==> src/rtl/phase_sequencer_pkg.sv <==
// traffic_pkg: phase codes, index type and FSM states shared by the phase sequencer.
package traffic_pkg;
  localparam int NUM_PHASES = 7;
  typedef logic [2:0] phase_idx_t;
  typedef enum logic [1:0] {GREEN, YELLOW, ALLRED} fsm_e;
  localparam logic [3:0] CODE_A = 4'b0000;
  localparam logic [3:0] CODE_B = 4'b0001;
  localparam logic [3:0] CODE_C = 4'b0010;
  localparam logic [3:0] CODE_D = 4'b0100;
  localparam logic [3:0] CODE_E = 4'b1000;
  localparam logic [3:0] CODE_F = 4'b1111;
  localparam logic [3:0] CODE_G = 4'b1110;
  function automatic logic [3:0] code(input phase_idx_t idx);
    return idx == 3'd1 ? CODE_B :
           idx == 3'd2 ? CODE_C :
           idx == 3'd3 ? CODE_D :
           idx == 3'd4 ? CODE_E :
           idx == 3'd5 ? CODE_F :
           idx == 3'd6 ? CODE_G : CODE_A;
  endfunction
endpackage

==> src/rtl/phase_sequencer_if.sv <==
// phase_sequencer_if: tick/request inputs and phase outputs of the sequencer.
interface phase_sequencer_if;
  import traffic_pkg::*;
  logic       tick;
  logic [6:0] req;
  logic [3:0] state;
  logic       yellow;
  logic       allred;
  phase_idx_t grant_idx;
  modport master(output tick, req, input state, yellow, allred, grant_idx);
  modport slave(input tick, req, output state, yellow, allred, grant_idx);
endinterface

==> src/rtl/phase_sequencer_rr.sv <==
// rr_next_phase: first requesting phase after cur_idx_i, wrapping 6->0, excluding cur_idx_i.
module rr_next_phase
  import traffic_pkg::*;
(
  input  logic [6:0] req_i,
  input  phase_idx_t cur_idx_i,
  output phase_idx_t next_idx_o,
  output logic       found_o
);
  // scan farthest offset first so the nearest requester wins
  always_comb begin
    next_idx_o = cur_idx_i;
    found_o = 1'b0;
    for (int k = NUM_PHASES - 1; k >= 1; k--) begin
      if (req_i[(int'(cur_idx_i) + k) % NUM_PHASES]) begin
        next_idx_o = phase_idx_t'((int'(cur_idx_i) + k) % NUM_PHASES);
        found_o = 1'b1;
      end
    end
  end
endmodule

==> src/rtl/phase_sequencer.sv <==
// phase_sequencer: round-robin green/yellow/all-red controller producing the phase code.
module phase_sequencer
  import traffic_pkg::*;
#(
  parameter int MIN_GREEN = 5,
  parameter int MAX_GREEN = 20,
  parameter int YELLOW_T  = 3,
  parameter int ALLRED_T  = 1,
  parameter int TW        = 5
) (
  input logic clk,
  input logic rst_n,
  phase_sequencer_if.slave bus
);
  localparam logic [TW:0] MIN_N = (TW+1)'(MIN_GREEN);
  localparam logic [TW:0] MAX_N = (TW+1)'(MAX_GREEN);
  localparam logic [TW:0] YEL_N = (TW+1)'(YELLOW_T);
  localparam logic [TW:0] AR_N  = (TW+1)'(ALLRED_T);
  fsm_e          fsm_q, fsm_d;
  phase_idx_t    grant_q, grant_d, next_q, next_d, pick;
  logic [TW-1:0] dwell_q, dwell_d, n_sat;
  logic [TW:0]   n;
  logic [3:0]    state_q, state_d;
  logic          yellow_q, yellow_d, allred_q, allred_d, others_req, green_exit;
  rr_next_phase u_rr (
    .req_i      (bus.req),
    .cur_idx_i  (grant_q),
    .next_idx_o (pick),
    .found_o    (others_req)
  );
  assign n = (TW+1)'(dwell_q) + (TW+1)'(1);
  assign n_sat = n[TW] ? '1 : n[TW-1:0];
  assign green_exit = n >= MIN_N && others_req && (!bus.req[grant_q] || n >= MAX_N);
  // per-Tick state transitions; nothing moves without a Tick
  always_comb begin
    fsm_d = fsm_q;
    grant_d = grant_q;
    next_d = next_q;
    dwell_d = dwell_q;
    state_d = state_q;
    yellow_d = yellow_q;
    allred_d = allred_q;
    if (bus.tick) begin
      case (fsm_q)
        GREEN: begin
          dwell_d = green_exit ? '0 : n_sat;
          if (green_exit) begin
            fsm_d = YELLOW;
            yellow_d = 1'b1;
            next_d = pick;
          end
        end
        YELLOW: begin
          dwell_d = n == YEL_N ? '0 : n_sat;
          if (n == YEL_N) begin
            yellow_d = 1'b0;
            fsm_d = ALLRED_T > 0 ? ALLRED : GREEN;
            allred_d = ALLRED_T > 0;
            grant_d = ALLRED_T > 0 ? grant_q : next_q;
            state_d = ALLRED_T > 0 ? state_q : code(next_q);
          end
        end
        ALLRED: begin
          dwell_d = n == AR_N ? '0 : n_sat;
          if (n == AR_N) begin
            allred_d = 1'b0;
            fsm_d = GREEN;
            grant_d = next_q;
            state_d = code(next_q);
          end
        end
        default: begin
          fsm_d = GREEN;
          dwell_d = '0;
          yellow_d = 1'b0;
          allred_d = 1'b0;
        end
      endcase
    end
  end
  // state and registered outputs, async reset to phase A green
  always_ff @(posedge clk or negedge rst_n) begin
    if (!rst_n) begin
      fsm_q <= GREEN;
      grant_q <= '0;
      next_q <= '0;
      dwell_q <= '0;
      state_q <= CODE_A;
      yellow_q <= 1'b0;
      allred_q <= 1'b0;
    end else begin
      fsm_q <= fsm_d;
      grant_q <= grant_d;
      next_q <= next_d;
      dwell_q <= dwell_d;
      state_q <= state_d;
      yellow_q <= yellow_d;
      allred_q <= allred_d;
    end
  end
  assign bus.state = state_q;
  assign bus.yellow = yellow_q;
  assign bus.allred = allred_q;
  assign bus.grant_idx = grant_q;
endmodule

==> src/flat_wrapper.sv <==
// flat-port wrapper written by rule: the top's interface ports become plain ports
module phase_sequencer_flat import traffic_pkg::*;
#(
  parameter int MIN_GREEN = 5,
  parameter int MAX_GREEN = 20,
  parameter int YELLOW_T  = 3,
  parameter int ALLRED_T  = 1,
  parameter int TW        = 5
)
  (clk, rst_n, bus_tick, bus_req, bus_state, bus_yellow, bus_allred, bus_grant_idx);
  phase_sequencer_if bus_i ();
  input logic clk;
  input logic rst_n;
  input wire logic [$bits(bus_i.tick)-1:0] bus_tick;
  input wire logic [$bits(bus_i.req)-1:0] bus_req;
  output wire logic [$bits(bus_i.state)-1:0] bus_state;
  output wire logic [$bits(bus_i.yellow)-1:0] bus_yellow;
  output wire logic [$bits(bus_i.allred)-1:0] bus_allred;
  output wire logic [$bits(bus_i.grant_idx)-1:0] bus_grant_idx;
  assign bus_i.tick = bus_tick;
  assign bus_i.req = bus_req;
  assign bus_state = bus_i.state;
  assign bus_yellow = bus_i.yellow;
  assign bus_allred = bus_i.allred;
  assign bus_grant_idx = bus_i.grant_idx;
  phase_sequencer #(.MIN_GREEN(MIN_GREEN), .MAX_GREEN(MAX_GREEN), .YELLOW_T(YELLOW_T), .ALLRED_T(ALLRED_T), .TW(TW)) u_core (.clk(clk), .rst_n(rst_n), .bus(bus_i));
endmodule
==> config.mk <==
export PLATFORM = ihp-sg13g2
export DESIGN_NAME = phase_sequencer_flat
export DESIGN_NICKNAME = d
export VERILOG_FILES = /design/src/rtl/phase_sequencer_pkg.sv /design/src/rtl/phase_sequencer_if.sv /design/src/rtl/phase_sequencer_rr.sv /design/src/rtl/phase_sequencer.sv /design/src/flat_wrapper.sv
export SDC_FILE = /design/constraint.sdc
export NUM_CORES = 1
export LEC_CHECK = 0
export BUFFER_PORTS_ARGS = -buffer_cell sg13g2_buf_1
export CORE_UTILIZATION = 57
export DETAILED_ROUTE_END_ITERATION = 16
export PLACE_DENSITY = 0.77
export REMOVE_ABC_BUFFERS = 1
export SYNTH_ARGS = -nofsm -noshare
export SYNTH_HDL_FRONTEND = slang
export SYNTH_SLANG_ARGS = --single-unit
export TNS_END_PERCENT = 10
==> constraint.sdc <==
create_clock -name clk -period 2.4 [get_ports clk]
set_input_delay 0.6 -clock clk [delete_from_list [all_inputs] [get_ports clk]]
set_output_delay 0.6 -clock clk [all_outputs]
set_load 0.01 [all_outputs]
==> results_dict.tcl, run 1 <==
set metrics [dict create \
    outcome "complete, no violations" \
    start_kind "flop" \
    worst-setup-path-type "flop to flop" \
    synth.avg_cell_area_sq_um 13.2 \
    ant_nets 0 \
    synth_flop_cell "dfrbpq_1" \
    design.core.area_sq_mm 0.00531 \
    synthDistinctLibCells 27 \
    drt_iter0_drc 120 \
    cp.arrival_ps 1990 \
    holdPathEnd "u_core.bus.allred" \
    drv_fanout 0 \
    r2r-end "u_core.next_q[2]" \
    clkTransAtPathRegs_ps 40 \
    via_count 1835 \
    synth_common_cells "29 x o21ai_1, 23 x a21oi_1, 22 x nand2_1" \
    yosys.area.top_type_share 0.297 \
    hold_path.class "flop to flop" \
    ir_worst_vdd_mv 5.01 \
    powerDensity_mw_per_mm2 620 \
    tns_ps 0 \
    layout.nets 277 \
    overflow 0 \
    firstDrtPassIters 4 \
    grt_usage 0.0732 \
    setup_viol 0 \
    yosysWarningCount 1 \
    p_leak_nw 138 \
    clkSinkCount 19 \
    fin_crit_sh 0.804 \
    r2r_slack_ps 470 \
    rr_startpoint "u_core.bus.grant_idx[0]" \
    grt_pass1_wl_um 10300 \
    antenna-diode-count 0 \
    port_buffers 18 \
    ys_top_cells_by_area "dfrbpq_1 30%, mux2_1 9.8%, o21ai_1 8.4%" \
    synth_area_sq_mm 0.00314 \
    cts-resized-gates 0 \
    post-route-min-period_ps 1930 \
    min_path_cells 2 \
    drcViolationCount 0 \
    wire_per_inst_um 22.9 \
    worstHoldStart "u_core.bus.allred" \
    worstPathMaxFanout 7 \
    wl_metal4_um 377 \
    finalHoldViolations 0 \
    multiInputGateArea_sq_mm 0.00197 \
    seqCellArea_sq_um 931 \
    cts_buffers 5 \
    areaGrowthSynthToFinish_pct 5.61 \
    p_total_mw 2.05 \
    postPlaceCellArea_sq_mm 0.00324 \
    htree_levels 2 \
    synthMostInstantiatedCell "o21ai_1" \
    cts_setup_buffers 0 \
    final_area_sq_mm 0.00331 \
    metal3_length_um 2610 \
    grt_pass1_vias 1762 \
    antenna_found_initial 0 \
    routed_wirelength_um 6080 \
    taps 0 \
    fillCellCount 294 \
    maxCapViolations 0 \
    vias_per_cell 6.90 \
    start_util 0.591 \
    grt_max_degree 9 \
    cts_tree "built" \
    required_ps 2460 \
    worst_slew_pin_slew_ps 263 \
    rsz0062_at_grt "no" \
    cp-end-kind "flop" \
    max_freq_mhz 518 \
    clk_latency_ps 190 \
    skew_ps 2.79 \
    die-height_um 109 \
    clk_path_buf_depth 2 \
    fp.dieW_um 109 \
    ios 19 \
    cts-root-buf "buf_4" \
    cts_hold_buf 0 \
    drive_above_1_share 0.0376 \
    ys_ff_latch 19 \
    synth_top_area_cell "dfrbpq_1" \
    slew_viol_final 0 \
    hpwl_um 4820 \
    dieArea_sq_mm 0.0119 \
    synth_cells 237 \
    reg2regPathDepth 10 \
    drt-metal2-wl_um 3060 \
    routabilityCongestion 0.467 \
    num_rows 19 \
    relSlewSlack 0.895 \
    ys_seq_area_frac 0.297 \
]
## worst max-delay path by stage
stage,end,slack [ps],from,cells after the start
3_5_place_dp,u_core.next_q[2],340,bus_req[2],9
6_report,u_core.next_q[2],470,u_core.bus.grant_idx[0],10
5_1_grt,u_core.next_q[2],290,u_core.bus.grant_idx[0],10
3_3_place_gp,u_core.next_q[2],420,bus_req[2],9
2_1_floorplan,u_core.next_q[2],600,bus_req[4],8
4_1_cts,u_core.next_q[2],480,u_core.bus.grant_idx[0],10
## logic make-up after synthesis
| family | count (synthesis) | share of synthesized area |
|---|---|---|
| simple gates | 96 | 0.271 |
| compound gates | 78 | 0.250 |
| buf+inv | 25 | 0.0752 |
| flops | 19 | 0.297 |
| mux | 17 | 0.0983 |
| xor+xnor | 2 | 0.00925 |
## worst max-delay path: stages (launching register included)
cell and delay [ps]:
dfrbpq_1 240, buf_2 140, buf_1 140, mux2_1 200
a22oi_1 170, nand2_1 120, nor3_1 140, nand4_1 210
nand3_1 190, mux2_1 190, a21oi_1 60
## layer usage
layer	vias to the layer above	track usage	share of wire
Metal5	-	0	0.0061
Metal4	4	0.00444	0.062
Metal3	84	0.107	0.43
Metal2	811	0.194	0.50
Metal1	936	-	-
## placed cells by master, fill, tap and decap left out
master    instances
a21o_1            5
a21oi_1          23
a221oi_1          6
a22oi_1          15
and2_1            8
and3_1            2
buf_1            33
buf_2             3
buf_4             5
dfrbpq_1         19
inv_1            12
inv_2             1
mux2_1           17
nand2_1          22
nand2b_1          1
nand3_1          13
nand4_1           5
nor2_1           15
nor2b_1          14
nor2b_2           1
nor3_1            4
nor4_1            5
o21ai_1          29
or2_1             3
or4_1             3
xnor2_1           2
## stage by stage
| stage | hold slack, ps | setup slack (ps) | cells | util |
|---|---|---|---|---|
| after floorplan | 288 | 603 | 224 | - |
| after global placement | 281 | 417 | 260 | 0.610 |
| after detailed placement | 288 | 340 | 260 | 0.610 |
| after CTS | 298 | 483 | 266 | 0.624 |
| after global routing | 314 | 291 | 266 | 0.624 |
| final | 292 | 470 | 266 | 0.624 |
## flip-flops by register name (all words and copies together), names as in the netlist
| name | cells |
|---|---|
| u_core.dwell_q | 5 |
| u_core.bus.grant_idx | 3 |
| u_core.bus.yellow | 1 |
| u_core.next_q | 3 |
| u_core.bus.allred | 1 |
| u_core.bus.state | 4 |
| u_core.fsm_q | 2 |
## final cells by class
class / count / area share
multi-input cells: 193 / 0.595
flip-flops and latches: 19 / 0.281
repair buffers: 36 / 0.0805
clock buffers: 5 / 0.0219
inverters: 12 / 0.0203
clock inverters: 1 / 0.00164
## where the power goes
part / internal [mW] / total, mW / switching, mW
Combinational: 0.486 / 1.17 / 0.686
Clock: 0.0777 / 0.146 / 0.0682
Sequential: 0.625 / 0.736 / 0.112
No activity file was read; power rests on OpenSTA's default activity.
==> run 2: changes to the inputs <==
==> constraint.sdc (replaced) <==
create_clock -name clk -period 2 [get_ports clk]
set_input_delay 0.5 -clock clk [delete_from_list [all_inputs] [get_ports clk]]
set_output_delay 0.5 -clock clk [all_outputs]
set_load 0.01 [all_outputs]
==> run 2 against run 1 <==
Effect of this change: wire length up 3.2%; critical path depth unchanged; core utilization up 1.2 points; final area up 1.9%; sequential cell count unchanged; critical path type unchanged; via count up 1.7%; non-clock buffer count up 9; count of clock-buffer cells in the layout unchanged; highest routed layer unchanged; critical endpoint is now u_core.dwell_q[3].
==> results_dict.tcl, run 2 (same netlist as run 1, synthesis figures left out) <==
set metrics [dict create \
    drt_iter0_drc 184 \
    cts_hold_buf 0 \
    crit_family "simple AND/OR/NAND/NOR gates" \
    fillCellCount 310 \
    largest_reg_flops 5 \
    powerDensity_mw_per_mm2 747 \
    drcViolationCount 0 \
    dieArea_sq_mm 0.0119 \
    clkTransAtPathRegs_ps 40 \
    ant_nets 0 \
    num_rows 19 \
    worst_path_largest_cell_delay_ps 270 \
    final_cell_mix "43 x buf_1, 29 x o21ai_1, 23 x a21oi_1" \
    cts-resized-gates 0 \
    cts-root-buf "buf_4" \
    tns_ps 0 \
    skew_ps 2.76 \
    drv_fanout 0 \
    overflow 0 \
    vias_per_cell 6.79 \
    critical_path_buf_inv_count 2 \
    die-height_um 109 \
    areaGrowthSynthToFinish_pct 7.63 \
    grt_max_degree 9 \
    cts_tree "built" \
    port_buffers 18 \
    max_freq_mhz 566 \
    wire_per_inst_um 22.8 \
    crit_path_top_delay_cell "dfrbpq_1" \
    routed_wirelength_um 6280 \
    drive_above_1_share 0.0327 \
    multiInputGateArea_sq_mm 0.00197 \
    clkSinkCount 19 \
    final_common_cell "buf_1" \
    setup_viol 0 \
    cp-end-kind "flop" \
    metal3_length_um 2740 \
    clk_latency_ps 180 \
    reg2regPathDepth 10 \
    taps 0 \
    antenna-diode-count 0 \
    design.core.area_sq_mm 0.00531 \
    routabilityCongestion 0.458 \
    antenna_found_initial 0 \
    hold_path.class "flop to flop" \
    finalHoldViolations 0 \
    grt_pass1_wl_um 10800 \
    min_path_cells 2 \
    relSlewSlack 0.892 \
    hpwl_um 4970 \
    fp.dieW_um 109 \
    p_leak_nw 129 \
    slew_viol_final 0 \
    required_ps 2060 \
    drt-metal2-wl_um 3170 \
    wl_metal4_um 347 \
    cp_num_cells 10 \
    cts_setup_buffers 0 \
    rsz0062_at_grt "no" \
    worstPathMaxFanout 7 \
    clk_path_buf_depth 2 \
    worst_slew_pin_slew_ps 272 \
    cp.arrival_ps 1830 \
    grt_pass1_vias 1827 \
    fin_util 0.636 \
    grt_usage 0.0774 \
    path_cells "buf_1, mux2_1, a22oi_1, o21ai_1, nor4_1, nand4_1, nand3_1, buf_2, nand3_1, a22oi_1" \
    post-route-min-period_ps 1770 \
    ios 19 \
    start_kind "flop" \
    largest-register "u_core.dwell_q" \
    layout.nets 286 \
    seqCellArea_sq_um 931 \
    maxCapViolations 0 \
    via_count 1866 \
    ir_worst_vdd_mv 7.95 \
    firstDrtPassIters 5 \
    outcome "complete, no violations" \
    worst-setup-path-type "flop to flop" \
    htree_levels 2 \
    cts_buffers 5 \
    fin_crit_sh 0.884 \
    start_util 0.591 \
]
[run 2: cell count changes in the layout (fill, tap and decap cells not counted), sizes merged]
cell / previous run / this run
buf: 41 / 50
[run 2: per-stage QoR]
stage          hold WS, ps  setup WS, ps  instance area, sq um  power [mW]  std cells
2_1_floorplan          288           223                  2970        1.88        224
3_3_place_gp           274           120                  3280        2.30        267
3_5_place_dp           279           107                  3280        2.31        267
4_1_cts                290           186                  3360        2.50        273
5_1_grt                314          3.98                  3380        2.77        275
6_report               288           233                  3380        2.52        275
[run 2: layer usage]
layer   share of wire  global-route usage
Metal4          0.055             0.00363
Metal2           0.51               0.207
Metal3           0.44               0.112
Metal5         0.0024                   0
[run 2: path summary, 6_finish.rpt]
check	start	end	slack, ps
worst min register to register	u_core.bus.allred	u_core.bus.allred	290
max in group asynchronous	rst_n	u_core.bus.state[0]	1150
worst max-delay path	u_core.bus.grant_idx[1]	u_core.dwell_q[3]	230
worst min-delay path	u_core.bus.allred	u_core.bus.allred	290
worst max register to register	u_core.bus.grant_idx[1]	u_core.dwell_q[3]	230
min in group asynchronous	rst_n	u_core.bus.allred	570
[run 2: final cells by class]
type | instances | area share
clock buffers | 5 | 0.0215
clock inverters | 1 | 0.00161
inverters | 12 | 0.0199
multi-input cells | 193 | 0.584
flip-flops and latches | 19 | 0.276
repair buffers | 45 | 0.0977
[run 2: worst min-delay path: cells and delay by family, from the launching register on]
kind,cells,cell delay (ps)
flops,1,180
compound gates,1,40
buf+inv,1,30
[run 2: power breakdown]
group	internal, mW	switching (mW)	total [mW]
Sequential	0.750	0.136	0.885
Clock	0.0932	0.0803	0.174
Combinational	0.612	0.854	1.47
Total	1.45	1.07	2.52
==> run 3: changes to the inputs <==
--- a/config.mk
+++ b/config.mk
@@ -10,6 +10,7 @@
 export DETAILED_ROUTE_END_ITERATION = 16
 export PLACE_DENSITY = 0.77
 export REMOVE_ABC_BUFFERS = 1
+export SETUP_SLACK_MARGIN = 0.3
 export SYNTH_ARGS = -nofsm -noshare
 export SYNTH_HDL_FRONTEND = slang
 export SYNTH_SLANG_ARGS = --single-unit
==> run 3 against run 2 <==
Effect of this change: worst setup slack gained 120 ps; non-clock buffer count grew 19; fmax grew 7.3%; count of clock-buffer cells in the layout is the same; hold slack gained 3.1 ps; register-to-register slack gained 130 ps; sequential share of layout area shrank 2.0 points; sequential power grew 0.8%; clock skew is essentially flat; critical path type is now primary input to flop; critical endpoint is now u_core.next_q[0]; highest routed layer is now Metal4.
==> results_dict.tcl, run 3 (same netlist as run 1, synthesis figures left out) <==
set metrics [dict create \
    outcome "complete, no violations" \
    start_kind "primary input" \
    rsz0062_at_grt "yes" \
    rr_startpoint "u_core.bus.grant_idx[1]" \
    clkTransAtPathRegs_ps 40 \
    dieArea_sq_mm 0.0119 \
    firstDrtPassIters 4 \
    worst_path_largest_cell_delay_ps 220 \
    wire_per_inst_um 23.2 \
    cp-end-kind "flop" \
    r2r-end "u_core.next_q[0]" \
    intPower_mw 1.59 \
    hpwl_um 4970 \
    antenna_found_initial 0 \
    post-route-min-period_ps 1650 \
    powerDensity_mw_per_mm2 749 \
    grt_usage 0.0776 \
    pwr-share-seq 0.325 \
    p_leak_nw 121 \
    htree_levels 2 \
    areaGrowthSynthToFinish_pct 16.9 \
    slew_viol_final 0 \
    start_util 0.591 \
    drv_fanout 0 \
    reg2regPathDepth 11 \
    wl_metal4_um 559 \
    maxCapViolations 0 \
    ios 19 \
    final_cell_mix "50 x buf_1, 29 x o21ai_1, 20 x nand2_1, 20 x a21oi_1, 17 x mux2_1" \
    design.core.area_sq_mm 0.00531 \
    cp.arrival_ps 1700 \
    swShare 0.422 \
    port_buffers 18 \
    largest-register "u_core.dwell_q" \
    p_clk_frac 0.063 \
    cts_buffers 5 \
    finalHoldViolations 0 \
    r2r_slack_ps 360 \
    tns_ps 0 \
    clkSinkCount 19 \
    clk_latency_ps 180 \
    drive_above_1_share 0.126 \
    drcViolationCount 0 \
    worst-setup-path-type "primary input to flop" \
    path_cells "buf_8, mux2_1, a22oi_1, o21ai_1, buf_1, o21ai_1, mux2_1, nand4_1, nand3_1, a22oi_1" \
    clk_path_buf_depth 2 \
    cts_tree "built" \
    p_switching_mw 1.16 \
    routed_wirelength_um 6810 \
    setup_viol 0 \
    cts-root-buf "buf_4" \
    fillCellCount 275 \
    vias_per_cell 6.81 \
    worst_slew_pin_slew_ps 258 \
    ant_nets 0 \
    die-height_um 109 \
    fp.dieW_um 109 \
    crit_path_top_delay_cell "mux2_1" \
    holdPathEnd "u_core.bus.allred" \
    grt_pass1_vias 1843 \
    cts_hold_buf 0 \
    top_layer_used "Metal4" \
    max_freq_mhz 607 \
    hold_ws_ps 291 \
    drt-metal2-wl_um 3370 \
    grt_pass1_wl_um 10800 \
    metal3_length_um 2880 \
    hold_path.class "flop to flop" \
    overflow 0 \
    antenna-diode-count 0 \
    required_ps 2060 \
    pwr-share-comb 0.612 \
    routabilityCongestion 0.458 \
    grt_max_degree 9 \
    relSlewSlack 0.897 \
    skew_ps 2.60 \
    largest_reg_flops 5 \
    taps 0 \
    fin_crit_sh 0.823 \
    ir_worst_vdd_mv 7.60 \
    worstHoldStart "u_core.bus.allred" \
    layout.nets 305 \
    num_rows 19 \
    via_count 2002 \
    drt_iter0_drc 266 \
    min_path_cells 2 \
    final_common_cell "buf_1" \
    worstPathMaxFanout 4 \
]
[run 3: metrics by stage]
stage	cell area (sq um)	util	cells	total power, mW	worst slack [ps]
floorplan	2970	-	224	1.88	223
global placement	3280	0.619	267	2.30	120
detailed placement	3280	0.619	267	2.31	107
CTS	3400	0.640	277	2.52	306
global route	3670	0.691	294	2.98	232
finish	3670	0.691	294	2.75	353
[run 3: what timing repair did]
item                       CTS  global route
gates resized for setup      2            32
cloned                       0             0
setup endpoints to repair    8            10
setup buffers                4            17
pin swaps                    3            13
[run 3: critical path: cells and delay by family]
kind	cells	cell delay (ps)
AND/OR/NAND/NOR	2	140
multiplexers	2	360
AO/OA/AOI/OAI	4	530
buffers and inverters	2	170
[run 3: per-layer routing]
layer	global-route usage	vias up
Metal5	0	-
Metal2	0.208	902
Metal3	0.112	108
Metal4	0.00363	0
Metal1	-	992
[run 3: how the worst max path moves through the flow]
stage,startpoint,to,slack (ps),cells after the start
after floorplan,u_core.bus.grant_idx[0],u_core.next_q[2],220,8
after global placement,bus_req[5],u_core.dwell_q[1],120,9
after detailed placement,bus_req[5],u_core.dwell_q[1],110,9
after CTS,u_core.bus.grant_idx[2],u_core.next_q[1],310,10
after global routing,u_core.bus.grant_idx[1],u_core.next_q[0],230,10
final,bus_req[4],u_core.next_q[0],350,10
[run 3: area by class of cell]
class                           count  area, sq um  share of cell area
Multi-Input combinational cell    193         2030               0.554
Sequential cell                    19          936               0.255
Timing Repair Buffer               64          553               0.151
Clock buffer                        5         72.6              0.0198
Inverter                           12         68.9              0.0188
Clock inverter                      1         5.44             0.00148
[run 3: power groups by stage]
stage	Combinational (mW)	Clock (mW)	Sequential [mW]
after floorplan	0.955	0	0.927
after global placement	1.41	0	0.889
after detailed placement	1.42	0	0.891
after CTS	1.45	0.178	0.888
after global routing	1.87	0.195	0.918
final	1.68	0.173	0.892
